File: src/rtl/mem_port_arbiter_if.sv
`default_nettype none
// ==== mem_port_arbiter_if : CPU, DMA and RAM bus bundle for mem_port_arbiter ==== rev 1.0 ====
interface mem_port_arbiter_if #(
   parameter int DW = 10,
   parameter int AW = 10
);
   logic          cpu_req;
   logic          cpu_we;
   logic [AW-1:0] cpu_addr;
   logic [DW-1:0] cpu_wdata;
   logic          cpu_stall;
   logic          cpu_rvalid;
   logic [DW-1:0] cpu_rdata;

   logic          dma_req;
   logic          dma_we;
   logic [AW-1:0] dma_addr;
   logic [DW-1:0] dma_wdata;
   logic          dma_gnt;
   logic          dma_rvalid;
   logic [DW-1:0] dma_rdata;

   logic [1:0]    ram_ldst;
   logic [AW-1:0] ram_addr;
   logic [DW-1:0] ram_wdata;
   logic [DW-1:0] ram_rdata;

   modport slave (
      input  cpu_req, cpu_we, cpu_addr, cpu_wdata,
      output cpu_stall, cpu_rvalid, cpu_rdata,
      input  dma_req, dma_we, dma_addr, dma_wdata,
      output dma_gnt, dma_rvalid, dma_rdata,
      output ram_ldst, ram_addr, ram_wdata,
      input  ram_rdata
   );

   modport master (
      output cpu_req, cpu_we, cpu_addr, cpu_wdata,
      input  cpu_stall, cpu_rvalid, cpu_rdata,
      output dma_req, dma_we, dma_addr, dma_wdata,
      input  dma_gnt, dma_rvalid, dma_rdata,
      input  ram_ldst, ram_addr, ram_wdata,
      output ram_rdata
   );
endinterface
`default_nettype wire

File: src/rtl/mem_port_arbiter.sv
`default_nettype none
// ==== mem_port_arbiter : CPU-priority arbiter for a single-port data RAM with ====
// ==== DMA starvation guard and bounded DMA bursts                 rev 1.0 ====
module mem_port_arbiter #(
   parameter int DW         = 10,
   parameter int AW         = 10,
   parameter int BURST_MAX  = 4,
   parameter int STARVE_MAX = 8
) (
   input  logic              clk,
   input  logic              reset,
   mem_port_arbiter_if.slave bus
);
   localparam int BW = $clog2(BURST_MAX + 1);
   localparam int SW = $clog2(STARVE_MAX + 1);
   localparam logic [BW-1:0] C_BURST_MAX  = BW'(BURST_MAX);
   localparam logic [SW-1:0] C_STARVE_MAX = SW'(STARVE_MAX);
   localparam logic [1:0]    C_IDLE  = 2'b00;
   localparam logic [1:0]    C_LOAD  = 2'b01;
   localparam logic [1:0]    C_STORE = 2'b10;

   typedef enum logic [0:0] {S_CPU = 1'b0, S_DMA = 1'b1} state_t;

   state_t        r_state, w_state_nxt;
   logic [BW-1:0] r_burst_cnt, w_burst_nxt;
   logic [SW-1:0] r_starve_cnt, w_starve_nxt;
   logic          r_tag_valid, r_tag_dma;
   logic          w_cpu_grant, w_dma_grant;
   logic          w_cpu_issue, w_dma_issue;

   always_comb begin
      w_state_nxt = r_state;
      w_burst_nxt = r_burst_cnt;
      w_cpu_grant = 1'b0;
      w_dma_grant = 1'b0;
      case (r_state)
         S_CPU: begin
            if (bus.cpu_req && (r_starve_cnt < C_STARVE_MAX)) begin
               w_cpu_grant = 1'b1;
            end else if (bus.dma_req) begin
               w_dma_grant = 1'b1;
               w_state_nxt = S_DMA;
               w_burst_nxt = BW'(1);
            end
         end
         S_DMA: begin
            if (bus.dma_req && (r_burst_cnt < C_BURST_MAX)) begin
               w_dma_grant = 1'b1;
               w_burst_nxt = r_burst_cnt + 1'b1;
            end else if (bus.cpu_req) begin
               w_cpu_grant = 1'b1;
               w_state_nxt = S_CPU;
               w_burst_nxt = '0;
            end else if (bus.dma_req) begin
               // burst exhausted but the CPU is idle: start a fresh burst
               w_dma_grant = 1'b1;
               w_burst_nxt = BW'(1);
            end else begin
               w_state_nxt = S_CPU;
               w_burst_nxt = '0;
            end
         end
         default: begin
            w_state_nxt = S_CPU;
            w_burst_nxt = '0;
         end
      endcase
   end

   always_comb begin
      w_starve_nxt = '0;
      if (bus.dma_req && !w_dma_grant) begin
         w_starve_nxt = (r_starve_cnt == C_STARVE_MAX) ? r_starve_cnt : r_starve_cnt + 1'b1;
      end
   end

   // Outputs are masked while reset is low; the flops are held by the async clear.
   assign w_cpu_issue = w_cpu_grant & reset;
   assign w_dma_issue = w_dma_grant & reset;

   always_comb begin
      bus.ram_ldst  = C_IDLE;
      bus.ram_addr  = '0;
      bus.ram_wdata = '0;
      if (w_cpu_issue) begin
         bus.ram_ldst = bus.cpu_we ? C_STORE : C_LOAD;
         bus.ram_addr = bus.cpu_addr;
         if (bus.cpu_we) bus.ram_wdata = bus.cpu_wdata;
      end else if (w_dma_issue) begin
         bus.ram_ldst = bus.dma_we ? C_STORE : C_LOAD;
         bus.ram_addr = bus.dma_addr;
         if (bus.dma_we) bus.ram_wdata = bus.dma_wdata;
      end
   end

   always_ff @(posedge clk or negedge reset) begin
      if (!reset) begin
         r_state      <= S_CPU;
         r_burst_cnt  <= '0;
         r_starve_cnt <= '0;
         r_tag_valid  <= 1'b0;
         r_tag_dma    <= 1'b0;
      end else begin
         r_state      <= w_state_nxt;
         r_burst_cnt  <= w_burst_nxt;
         r_starve_cnt <= w_starve_nxt;
         r_tag_valid  <= (w_cpu_grant & ~bus.cpu_we) | (w_dma_grant & ~bus.dma_we);
         r_tag_dma    <= w_dma_grant;
      end
   end

   assign bus.cpu_stall  = bus.cpu_req & ~w_cpu_issue;
   assign bus.dma_gnt    = w_dma_issue;
   assign bus.cpu_rvalid = r_tag_valid & ~r_tag_dma;
   assign bus.dma_rvalid = r_tag_valid & r_tag_dma;
   assign bus.cpu_rdata  = bus.cpu_rvalid ? bus.ram_rdata : '0;
   assign bus.dma_rdata  = bus.dma_rvalid ? bus.ram_rdata : '0;
endmodule
`default_nettype wire

File: src/flat_wrapper.sv
// flat-port wrapper written by rule: the top's interface ports become plain ports
module mem_port_arbiter_flat 
#(
   parameter int DW         = 10,
   parameter int AW         = 10,
   parameter int BURST_MAX  = 4,
   parameter int STARVE_MAX = 8
)
  (clk, reset, bus_cpu_req, bus_cpu_we, bus_cpu_addr, bus_cpu_wdata, bus_cpu_stall, bus_cpu_rvalid, bus_cpu_rdata, bus_dma_req, bus_dma_we, bus_dma_addr, bus_dma_wdata, bus_dma_gnt, bus_dma_rvalid, bus_dma_rdata, bus_ram_ldst, bus_ram_addr, bus_ram_wdata, bus_ram_rdata);
  mem_port_arbiter_if #(.DW(DW), .AW(AW)) bus_i ();
  input  logic clk;
  input  logic reset;
  input wire logic [$bits(bus_i.cpu_req)-1:0] bus_cpu_req;
  input wire logic [$bits(bus_i.cpu_we)-1:0] bus_cpu_we;
  input wire logic [$bits(bus_i.cpu_addr)-1:0] bus_cpu_addr;
  input wire logic [$bits(bus_i.cpu_wdata)-1:0] bus_cpu_wdata;
  output wire logic [$bits(bus_i.cpu_stall)-1:0] bus_cpu_stall;
  output wire logic [$bits(bus_i.cpu_rvalid)-1:0] bus_cpu_rvalid;
  output wire logic [$bits(bus_i.cpu_rdata)-1:0] bus_cpu_rdata;
  input wire logic [$bits(bus_i.dma_req)-1:0] bus_dma_req;
  input wire logic [$bits(bus_i.dma_we)-1:0] bus_dma_we;
  input wire logic [$bits(bus_i.dma_addr)-1:0] bus_dma_addr;
  input wire logic [$bits(bus_i.dma_wdata)-1:0] bus_dma_wdata;
  output wire logic [$bits(bus_i.dma_gnt)-1:0] bus_dma_gnt;
  output wire logic [$bits(bus_i.dma_rvalid)-1:0] bus_dma_rvalid;
  output wire logic [$bits(bus_i.dma_rdata)-1:0] bus_dma_rdata;
  output wire logic [$bits(bus_i.ram_ldst)-1:0] bus_ram_ldst;
  output wire logic [$bits(bus_i.ram_addr)-1:0] bus_ram_addr;
  output wire logic [$bits(bus_i.ram_wdata)-1:0] bus_ram_wdata;
  input wire logic [$bits(bus_i.ram_rdata)-1:0] bus_ram_rdata;
  assign bus_i.cpu_req = bus_cpu_req;
  assign bus_i.cpu_we = bus_cpu_we;
  assign bus_i.cpu_addr = bus_cpu_addr;
  assign bus_i.cpu_wdata = bus_cpu_wdata;
  assign bus_cpu_stall = bus_i.cpu_stall;
  assign bus_cpu_rvalid = bus_i.cpu_rvalid;
  assign bus_cpu_rdata = bus_i.cpu_rdata;
  assign bus_i.dma_req = bus_dma_req;
  assign bus_i.dma_we = bus_dma_we;
  assign bus_i.dma_addr = bus_dma_addr;
  assign bus_i.dma_wdata = bus_dma_wdata;
  assign bus_dma_gnt = bus_i.dma_gnt;
  assign bus_dma_rvalid = bus_i.dma_rvalid;
  assign bus_dma_rdata = bus_i.dma_rdata;
  assign bus_ram_ldst = bus_i.ram_ldst;
  assign bus_ram_addr = bus_i.ram_addr;
  assign bus_ram_wdata = bus_i.ram_wdata;
  assign bus_i.ram_rdata = bus_ram_rdata;
  mem_port_arbiter #(.DW(DW), .AW(AW), .BURST_MAX(BURST_MAX), .STARVE_MAX(STARVE_MAX)) u_core (.clk(clk), .reset(reset), .bus(bus_i));
endmodule
File: config.mk
export PLATFORM = ihp-sg13g2
export DESIGN_NAME = mem_port_arbiter_flat
export DESIGN_NICKNAME = d
export VERILOG_FILES = /design/src/rtl/mem_port_arbiter_if.sv /design/src/rtl/mem_port_arbiter.sv /design/src/flat_wrapper.sv
export SDC_FILE = /design/constraint.sdc
export NUM_CORES = 1
export LEC_CHECK = 0
export ABC_AREA = 1
export BUFFER_PORTS_ARGS = -buffer_cell sg13g2_buf_4
export CORE_MARGIN = 20
export CORE_UTILIZATION = 42
export DETAILED_ROUTE_END_ITERATION = 8
export GPL_ROUTABILITY_DRIVEN = 0
export GPL_TIMING_DRIVEN = 1
export PLACE_DENSITY = 0.87
export SYNTH_ARGS = -nofsm -noshare
export SYNTH_HDL_FRONTEND = slang
export SYNTH_SLANG_ARGS = --single-unit
File: constraint.sdc
create_clock -name clk -period 2.3 [get_ports clk]
set_clock_uncertainty 0.1 [all_clocks]
set_input_delay 0.23 -clock clk [delete_from_list [all_inputs] [get_ports clk]]
set_output_delay 0.23 -clock clk [all_outputs]
set_load 0.1 [all_outputs]
After elaboration in Yosys (flattened, before gate mapping)
Index checks and enable logic that the tools add are counted.

storage, ports and cells
  register bits = 9
  input bits = 56
  logic and storage cells = 58
  output and inout bits = 46

cells by class
  bitwise logic cells = 12
  muxes and demuxes = 29
  add/subtract/negate cells = 2
  eq/ne operators = 4
  reductions and logical operators = 5
  order comparisons = 2

operators with widths
  kind                 count
  $mux 10              8
  $mux 3               4
  $mux 1               8
  $mux 2               4
  $mux 4               2
  $and 1x1->1          7
  $ne 2x2->1 const B   3
  $pmux 3 s2           1
  $add 4x1->4 const B  1
  $eq 4x4->1 const B   1
  $lt 4x4->1 const B   1
  $not 1->1            4
  $pmux 1 s2           2
  $add 3x1->3 const B  1
  $logic_and 1x1->1    3
  $lt 3x3->1 const B   1
  $reduce_and 2->1     1
  $logic_not 1->1      1
  $or 1x1->1           1

Longest topological paths before layout
Gate-level depths: netlist of run 1.

  word-level depth = 7
  depth in mapped cells = 7
  gate-level depth less buffers = 6

Worst setup path before layout of run 1
Ideal clock, no wire load.

  path type = input-to-output
  start = in bus_dma_req
  end = out bus_ram_addr[0]
  required time = 1.970 ns
  arrival time = 1.378 ns
  setup slack = 0.592 ns
  stages = 6
  path buffers = 1
  path through = nand3_1 inv_2 nor3_2 inv_2 buf_8 o21ai_1

between the ends
  longest elaborated chain between the ends = 7
  elaborated cells between the ends (all ways) = 12
  those cells by class = 9 x mux; 2 x bitwise; 1 x reduce/logical

RTL lines
  item         RTL line                                        RTL
  from (decl)  flat_wrapper.sv:20                              input wire logic [$bits(bus_i.dma_req)-1:0] bus_dma_req;
  $mux 1       mem_port_arbiter.sv:40, mem_port_arbiter.sv:54
  $mux 1       mem_port_arbiter.sv:50                          end else if (bus.cpu_req) begin
  $mux 1       mem_port_arbiter.sv:47                          if (bus.dma_req && (r_burst_cnt < C_BURST_MAX)) begin
  $pmux 1 s2   mem_port_arbiter.sv:36                          case (r_state)
  $and 1x1->1  mem_port_arbiter.sv:79                          assign w_dma_issue = w_dma_grant & reset;
  $mux 10      mem_port_arbiter.sv:89                          end else if (w_dma_issue) begin
  $mux 10 (*)  mem_port_arbiter.sv:85                          if (w_cpu_issue) begin
  to (decl)    flat_wrapper.sv:28                              output wire logic [$bits(bus_i.ram_addr)-1:0] bus_ram_addr;

Mark *: on every way between the ends. The rest lies on a longest branch, timed or not.

Worst setup path in the final report of run 1
  start = reg u_core.r_state
  end = out bus_ram_wdata[2]

between the ends
  longest elaborated chain between the ends = 5
  elaborated cells between the ends (all ways) = 7
  those cells by class = 4 x mux; 3 x bitwise

RTL lines
  item                    RTL line                 RTL
  from (decl)             mem_port_arbiter.sv:24   state_t r_state, w_state_nxt;
  from (signal assigned)  mem_port_arbiter.sv:104  r_state <= w_state_nxt;
  $not 1->1               n/a
  $pmux 1 s2              mem_port_arbiter.sv:36
  $and 1x1->1             mem_port_arbiter.sv:79
  $mux 10                 mem_port_arbiter.sv:89
  $mux 10 (*)             mem_port_arbiter.sv:85
  to (decl)               flat_wrapper.sv:29       output wire logic [$bits(bus_i.ram_wdata)-1:0] bus_ram_wdata;

Marks and branches as above.

==> run summary, run 1 <==
Outcome = finished clean
Site Rows = 16
DRT Pass-1 Iters = 4
ANT nets after route = 0
Clk pin slew, worst setup/hold paths = 50 ps
Fraction of layout cells with a size suffix above 1 = 42.4%
CORE AREA = 3800 um2
RSZ-0062 raised after global routing = false
All-Layer GR Usage = 8.49%
Register share of total power = 35.8%
Area growth from synthesis to layout = 85.7%
Worst R2R Start = u_core.r_state$_DFF_PN0_
Fillers = 186
Clock latency on the worst-skew pair = 160 ps
Ys flop type = dfrbpq_1
Worst Path Arrival = 1330 ps
DR vias/cell = 5.02
F_max = 602 MHz
Die H = 103 um
Clock tree buffer depth = 2
Max_cap viols = 0
I/O pin count = 102
Post-CTS Setup Inserts = 0
CP Capture Type = output pin
Switching power = 295 uW
Yosys warning count = 1
Initial antenna violation count = 0
Clock sink total = 9
Synthesized area = 1690 um2
Vias post-DR = 1324
Final hold viol count = 0
Switching Fraction = 43.9%
DP HPWL = 5.87 mm
Port buffer count = 101
Post-cts resize count = 0
# DRC = 0
Detailed Route WL = 6.43 mm
Crit-path cells = nand3_1 -> inv_2 -> nor3_2 -> buf_1 -> nand3_1 -> nand2_1 -> buf_4
GR peak layer = Metal2
Full die area = 10700 um2
Synth Net Count = 213
Max IR drop VDD = 2930 uV
Period utilization = 72.3%
Count of buffer and inverter cells on the critical path = 3
GRT overflow = 0
Yosys cell types = 21
Clk network pwr share = 9.3%
# setup viols final = 0
Slowest stage delay, CP = 230 ps
Metal4 Resource Use GR = 0%
Largest cells by area after synthesis = dfrbpq_1, nand2_1, nor2_1, inv_1, o21ai_1
Die X = 103 um
Critical Path Start Type = flop
Worst Path Required = 1970 ps
Relative slew slack = 91.9%
N_taps = 0
Worst Max-Slew Pin Slew = 202 ps
Beginning of the critical path = u_core.r_state$_DFF_PN0_
Fin. max-slew vios = 0
Post-synthesis sequential area ratio = 26.1%
CTS Root Cell = buf_2
Leading cell types in the layout, fill and taps excluded = buf_4, inv_1, nand2_1
Pleak = 0.0703 uW
Routing usage on Metal3 = 14.1%
Initial Utilization = 44.4%
H-Tree Depth = 1
Yosys top cell by area = dfrbpq_1
Metal2 GRT Util = 20.8%
WL per Instance = 24.3 um
Diode count = 0
Hold Buf Count CTS = 0
PwrDens = 214 nW/um2
Type of the worst min-delay path = flop to flop
P_int = 376 uW
Syn Area/Cell = 10.8 um2
First-pass GRT wire length = 9.83 mm
Post-layout nets = 321
CTS tree = built
Total Power = 670 uW
Family with the most delay on the worst path = simple AND/OR/NAND/NOR gates
Inserted Clock Buffers = 3
Max-fanout violation count = 0
Final core utilization = 82.5%
Critical path class = flop to output pin
Crit-path most repeated cell = nand3_1
Design area = 3140 um2
Placed instance area = 3100 um2
Yosys reg bits = 9
Hold_ws = 186 ps
Worst path slowest cell = dfrbpq_1
Vias in the first global route = 1342
Post-synth top area share = 26.1%
Combinational Power Share = 55.0%
Worst hold start = u_core.r_starve_cnt[0]$_DFFE_PN0P_
Most common cell after layout, fill and taps aside = buf_4
Initial drt markers = 87
Largest net degree at the start of global routing = 9
Mapped Cells = 157
Critical Path Fanout Max = 8
Crit path time final = 1660 ps
Setup TNS = 0 ps
## layer usage
metal	part of all wire (%)	wire [um]
Metal2	47	3050
Metal3	50	3240
Metal4	2.1	136
Metal5	0.11	7
## area by class of cell
type	count	area, um2	area share (%)
timing repair buffer	112	1550	49.3
clock buffer	3	27.2	0.868
multi-input combinational	107	933	29.7
sequential	9	441	14.1
inverter	32	185	5.90
clock inverter	1	5.44	0.174
## power groups by stage
stage	Sequential [uW]	Clock, uW	Combinational (uW)
2_1_floorplan	241	0	244
3_3_place_gp	242	0	361
3_5_place_dp	243	0	368
4_1_cts	240	63.6	369
5_1_grt	241	72.5	386
6_report	240	62.1	368
## synthesized netlist by cell type, types with 2 or more instances
| master | number |
|---|---|
| nand4_1 | 10 |
| o21ai_1 | 16 |
| nand2b_1 | 2 |
| inv_2 | 3 |
| dfrbpq_1 | 9 |
| nand2_1 | 27 |
| nand3_1 | 15 |
| nand2_2 | 2 |
| inv_1 | 28 |
| nor3_1 | 4 |
| buf_8 | 4 |
| buf_1 | 5 |
| xnor2_1 | 2 |
| nor2_1 | 23 |
## worst paths after layout
| kind | endpoint | slack (ps) | cells after the start |
|---|---|---|---|
| worst max-delay path | bus_ram_wdata[2] | 640 | 7 |
| worst min-delay path | u_core.r_starve_cnt[0]$_DFFE_PN0P_ | 190 | 1 |
| worst max register to register | u_core.r_starve_cnt[2]$_DFFE_PN0P_ | 1360 | 4 |
| worst min register to register | u_core.r_starve_cnt[0]$_DFFE_PN0P_ | 190 | 1 |
| max in group asynchronous | u_core.r_starve_cnt[0]$_DFFE_PN0P_ | 1520 | 3 |
| min in group asynchronous | u_core.r_tag_valid$_DFF_PN0_ | 370 | 2 |
## sequential cells by signal, summed over array words and instances (netlist names)
name / flops
u_core.r_state: 1
u_core.r_burst_cnt: 3
u_core.r_tag_valid: 1
u_core.r_starve_cnt: 4
## per-stage QoR
stage / setup slack (ps) / cells
floorplan: 592 / 157
global placement: 811 / 260
detailed placement: 775 / 260
CTS: 640 / 264
global route: 496 / 264
finish: 638 / 264
## cells by family after synthesis
family	after synthesis	share of synthesized area, %
buf+inv	41	18.7
xor+xnor	2	1.72
simple gates	86	42.7
flops	9	26.1
compound gates	19	10.7
No activity file was read; power rests on OpenSTA's default activity.
==> run 2: changes to the inputs <==
--- a/config.mk
+++ b/config.mk
@@ -8,11 +8,11 @@
 export ABC_AREA = 1
 export BUFFER_PORTS_ARGS = -buffer_cell sg13g2_buf_4
 export CORE_MARGIN = 20
-export CORE_UTILIZATION = 42
+export CORE_UTILIZATION = 39
 export DETAILED_ROUTE_END_ITERATION = 8
 export GPL_ROUTABILITY_DRIVEN = 0
 export GPL_TIMING_DRIVEN = 1
-export PLACE_DENSITY = 0.87
+export PLACE_DENSITY = 0.81
 export SYNTH_ARGS = -nofsm -noshare
 export SYNTH_HDL_FRONTEND = slang
 export SYNTH_SLANG_ARGS = --single-unit
==> constraint.sdc (replaced) <==
create_clock -name clk -period 1.7 [get_ports clk]
set_clock_uncertainty 0.1 [all_clocks]
set_input_delay 0.17 -clock clk [delete_from_list [all_inputs] [get_ports clk]]
set_output_delay 0.17 -clock clk [all_outputs]
set_load 0.1 [all_outputs]
==> run 2 against run 1 <==
- final cell count rose by 0.38%
- combinational power rose by 36%
- sequential power rose by 35%
- critical path depth did not move
- utilization fell by 2.6 points
- first-iteration DRC count fell by 24%
- design area rose by 0.52%
- flip-flop and latch count did not move
- sequential share of layout area fell by 0.073 points
- hold slack got worse by 83 ps
- via count rose by 3.9%
==> run summary, run 2 (same netlist as run 1, synthesis figures left out) <==
Top Registers = u_core.r_starve_cnt: 4 flops, u_core.r_burst_cnt: 3 flops
Fillers = 175
Vias post-DR = 1376
CP Capture Type = output pin
Crit-path cells = nand3_1 -> inv_2 -> nor3_2 -> buf_1 -> nand3_1 -> nand2_1 -> buf_4
Combinational Power Share = 55.2%
Crit path time final = 1570 ps
CTS Root Cell = buf_2
R2R cell count = 4
Type of the worst min-delay path = input pin to asynchronous set/reset pin
Diode count = 0
Die X = 106 um
Full die area = 11200 um2
Die H = 106 um
Critical path class = flop to output pin
P_int = 511 uW
Final core utilization = 79.9%
Clock sink total = 9
Worst Path Arrival = 1300 ps
Leading cell types in the layout, fill and taps excluded = buf_4, inv_1, nand2_1
N_taps = 0
CORE AREA = 3950 um2
Largest register FFs = 4
Beginning of the critical path = u_core.r_state$_DFF_PN0_
Initial antenna violation count = 0
I/O pin count = 102
Register area = 441 um2
Clk pin slew, worst setup/hold paths = 50 ps
Hold_ws = 103 ps
Final hold viol count = 0
Worst r2r dst = u_core.r_starve_cnt[2]$_DFFE_PN0P_
DP HPWL = 6.07 mm
WL Metal3 = 3.13 mm
# DRC = 0
Most common cell after layout, fill and taps aside = buf_4
Max_cap viols = 0
Metal4 wire length = 147 um
Placed instance count = 259
Inserted Clock Buffers = 3
Worst setup path end = bus_ram_wdata[2]
DR vias/cell = 5.19
Count of buffer and inverter cells on the critical path = 3
R2R setup slack = 720 ps
Placed instance area = 3100 um2
Biggest register = u_core.r_starve_cnt
Site Rows = 16
Clock tree buffer depth = 2
# setup viols final = 0
DRT Pass-1 Iters = 4
Vias in the first global route = 1327
GR peak layer = Metal2
Critical Path Fanout Max = 8
Design area = 3150 um2
Area growth from synthesis to layout = 86.7%
Family with the most delay on the worst path = simple AND/OR/NAND/NOR gates
Switching Fraction = 43.8%
GRT overflow = 0
PwrDens = 288 nW/um2
Critical Path Start Type = flop
Largest net degree at the start of global routing = 9
Register share of total power = 35.7%
Clock latency on the worst-skew pair = 160 ps
Footprint of the multi-input gates = 933 um2
Initial Utilization = 42.8%
Port buffer count = 101
Worst R2R Start = u_core.r_burst_cnt[2]$_DFFE_PN0P_
Switching power = 399 uW
Outcome = finished clean
Setup TNS = 0 ps
WL per Instance = 25.2 um
All-Layer GR Usage = 8.10%
Metal2 GRT Util = 20.3%
CTS tree = built
Routing usage on Metal3 = 13.0%
Initial drt markers = 66
Slowest stage delay, CP = 230 ps
Max-fanout violation count = 0
Relative slew slack = 92.1%
Fraction of layout cells with a size suffix above 1 = 42.3%
Post-layout nets = 322
Worst Max-Slew Pin Slew = 198 ps
Worst Path Required = 1430 ps
Period utilization = 92.2%
Worst path slowest cell = dfrbpq_1
Fin. max-slew vios = 0
Clk network pwr share = 9.1%
H-Tree Depth = 1
Worst path depth = 7
Metal4 Resource Use GR = 0%
ANT nets after route = 0
Detailed Route WL = 6.67 mm
Final cell count without fillers = 265
Pleak = 0.0827 uW
Max IR drop VDD = 3540 uV
F_max = 638 MHz
First-pass GRT wire length = 9.65 mm
Routed Metal2 length = 3.39 mm
Crit-path most repeated cell = nand3_1
## run 2: how the worst min path moves through the flow
stage | slack, ps | cells after the start | endpoint
final | 100 | 1 | u_core.r_state$_DFF_PN0_
after global routing | 80 | 1 | u_core.r_burst_cnt[0]$_DFFE_PN0P_
after CTS | 100 | 1 | u_core.r_burst_cnt[0]$_DFFE_PN0P_
after detailed placement | 190 | 1 | u_core.r_starve_cnt[0]$_DFFE_PN0P_
after global placement | 160 | 1 | u_core.r_starve_cnt[0]$_DFFE_PN0P_
after floorplan | 150 | 1 | u_core.r_starve_cnt[0]$_DFFE_PN0P_
## run 2: routing by layer
metal / part of all wire [%] / vias to the layer above
Metal5: 0 / -
Metal4: 2.2 / 0
Metal3: 47 / 35
Metal2: 51 / 622
Metal1: - / 719
## run 2: worst register-to-register path: stages (launching register included)
cell and delay [ps]:
dfrbpq_1 230, nand2_1 70, nand3_1 100, nand3_1 190, nor3_1 140
## run 2: repair_timing
action,in CTS,in global routing
endpoints found under the hold margin,0,0
setup endpoints to repair,0,11
hold buffers,0,0
gates resized for setup,0,1
setup buffers,0,2
## run 2: power groups by stage
stage / sequential [uW] / combinational (uW) / clock [uW]
2_1_floorplan: 326 / 330 / 0
3_3_place_gp: 327 / 491 / 0
3_5_place_dp: 329 / 499 / 0
4_1_cts: 324 / 500 / 84.7
5_1_grt: 326 / 523 / 96.1
6_report: 325 / 502 / 82.4
## run 2: per-stage QoR
step | setup slack, ps | total power [uW]
2_1_floorplan | 60.2 | 657
3_3_place_gp | 301 | 818
3_5_place_dp | 282 | 828
4_1_cts | 90.9 | 909
5_1_grt | -4.10 | 945
6_report | 133 | 909
## run 2: layout make-up
cell class | instances | area share [%]
Timing Repair Buffer | 113 | 49.5
Multi-Input combinational cell | 107 | 29.6
Sequential cell | 9 | 14.0
Inverter | 32 | 5.87
Clock buffer | 3 | 0.863
Clock inverter | 1 | 0.173
==> run 3: changes to the inputs <==
--- a/config.mk
+++ b/config.mk
@@ -7,12 +7,14 @@
 export LEC_CHECK = 0
 export ABC_AREA = 1
 export BUFFER_PORTS_ARGS = -buffer_cell sg13g2_buf_4
+export CAP_MARGIN = 20
 export CORE_MARGIN = 20
 export CORE_UTILIZATION = 39
 export DETAILED_ROUTE_END_ITERATION = 8
-export GPL_ROUTABILITY_DRIVEN = 0
+export GPL_ROUTABILITY_DRIVEN = 1
 export GPL_TIMING_DRIVEN = 1
 export PLACE_DENSITY = 0.81
+export REMOVE_ABC_BUFFERS = 1
 export SYNTH_ARGS = -nofsm -noshare
 export SYNTH_HDL_FRONTEND = slang
 export SYNTH_SLANG_ARGS = --single-unit
==> run 3 against run 2 <==
- count of clock-buffer cells in the layout unchanged
- fmax fell by 2.9%
- design area is 0.23% lower
- sequential share of layout area barely moved
- critical path type unchanged
==> run summary, run 3 (same netlist as run 1, synthesis figures left out) <==
GRT overflow = 0
F_max = 620 MHz
Post-layout nets = 322
Port buffer count = 101
Clk pin slew, worst setup/hold paths = 50 ps
Total Power = 906 uW
Final hold viol count = 0
Max_cap viols = 0
Max-fanout violation count = 0
Type of the worst min-delay path = input pin to asynchronous set/reset pin
P_int = 509 uW
Post-route setup slack = 86.9 ps
Clock tree buffer depth = 2
Initial Utilization = 42.8%
Die X = 106 um
Area growth from synthesis to layout = 86.3%
Inserted Clock Buffers = 3
Fraction of layout cells with a size suffix above 1 = 42.6%
Worst Path Arrival = 1340 ps
CORE AREA = 3950 um2
Combinational Power Share = 55.3%
Period utilization = 94.9%
R2R setup slack = 730 ps
First-pass GRT wire length = 10.2 mm
Outcome = finished clean
Final core utilization = 79.7%
Metal4 Resource Use GR = 0%
PwrDens = 288 nW/um2
Top Registers = u_core.r_starve_cnt: 4 flops, u_core.r_burst_cnt: 3 flops
GR peak layer = Metal2
Placed instance area = 3100 um2
# DRC = 0
Register share of total power = 36.0%
Detailed Route WL = 6.73 mm
N_taps = 0
Max IR drop VDD = 2300 uV
Design area = 3150 um2
I/O pin count = 102
Worst Max-Slew Pin Slew = 205 ps
ANT nets after route = 0
Metal2 GRT Util = 19.5%
Dpl ws = 243 ps
Most common cell after layout, fill and taps aside = buf_4
Largest register FFs = 4
Clock sink total = 9
Relative slew slack = 91.8%
# setup viols final = 0
Die H = 106 um
H-Tree Depth = 1
Leading cell types in the layout, fill and taps excluded = buf_4, inv_1, nand2_1
WL per Instance = 25.4 um
Biggest register = u_core.r_starve_cnt
Crit path time final = 1610 ps
Switching power = 397 uW
Pleak = 0.0820 uW
Critical path class = flop to output pin
Initial antenna violation count = 0
Switching Fraction = 43.8%
Diode count = 0
Clk network pwr share = 8.8%
All-Layer GR Usage = 8.65%
Fin. max-slew vios = 0
RSZ-0062 raised after global routing = false
Largest net degree at the start of global routing = 9
Critical Path Start Type = flop
CP Capture Type = output pin
Site Rows = 16
Vias post-DR = 1363
CTS Root Cell = buf_2
DP HPWL = 6.08 mm
Full die area = 11200 um2
Worst Path Required = 1430 ps
Hold_ws = 109 ps
DRT Pass-1 Iters = 4
Gp weighted congestion = 0.628
Initial drt markers = 60
CTS tree = built
Clock latency on the worst-skew pair = 150 ps
Routing usage on Metal3 = 15.6%
DR vias/cell = 5.14
Critical Path Fanout Max = 8
Vias in the first global route = 1450
-- run 3: cell count changes in the layout (fill, tap and decap cells not counted) --
cell   change
buf_2      +1
buf_8      -1
buf_1      -1
buf_4      +1
-- run 3: worst max-delay path, stage by stage, from the launching register on --
cell and delay (ps):
dfrbpq_1 230, inv_1 70, nand3_1 200, nand2_2 120
buf_1 180, nand4_1 140, nand2_1 80, buf_4 180
-- run 3: layer usage --
metal	wire length [um]	vias to the layer above
Metal1	-	716
Metal2	2940	626
Metal3	3720	21
Metal4	66	0
Metal5	0	-
-- run 3: area by class of cell --
| cell class | instances | area, um2 |
|---|---|---|
| Clock buffer | 3 | 27.2 |
| Clock inverter | 1 | 5.44 |
| Fill cell | 180 | 802 |
| Inverter | 32 | 185 |
| Multi-Input combinational cell | 107 | 933 |
| Sequential cell | 9 | 441 |
| Timing Repair Buffer | 113 | 1550 |
-- run 3: worst paths after layout --
path,startpoint,end,depth (start not counted)
worst max-delay path,u_core.r_state$_DFF_PN0_,bus_ram_wdata[7],7
worst min-delay path,reset,u_core.r_starve_cnt[2]$_DFFE_PN0P_,1
worst max register to register,u_core.r_state$_DFF_PN0_,u_core.r_starve_cnt[2]$_DFFE_PN0P_,4
worst min register to register,u_core.r_starve_cnt[0]$_DFFE_PN0P_,u_core.r_starve_cnt[0]$_DFFE_PN0P_,1
max in group asynchronous,reset,u_core.r_burst_cnt[0]$_DFFE_PN0P_,2
min in group clk,bus_dma_req,u_core.r_starve_cnt[1]$_DFFE_PN0P_,3
-- run 3: timing repair --
item                                    4_1_cts  5_1_grt
endpoints found under the setup margin        0        7
hold buffers                                  0        0
setup buffers                                 0        2
gates resized for setup                       0        1
-- run 3: through the flow --
| stage | setup TNS [ps] | cells |
|---|---|---|
| CTS | 0 | 263 |
| global placement | 0 | 259 |
| global route | 0 | 265 |
| finish | 0 | 265 |
| floorplan | -729 | 148 |
| detailed placement | 0 | 259 |
-- run 3: power groups by stage --
stage	clock network (uW)	logic [uW]	registers (uW)
after floorplan	0	308	326
after global placement	0	488	329
after detailed placement	0	497	330
after CTS	82.1	499	326
after global routing	91.7	522	327
final	79.4	501	326
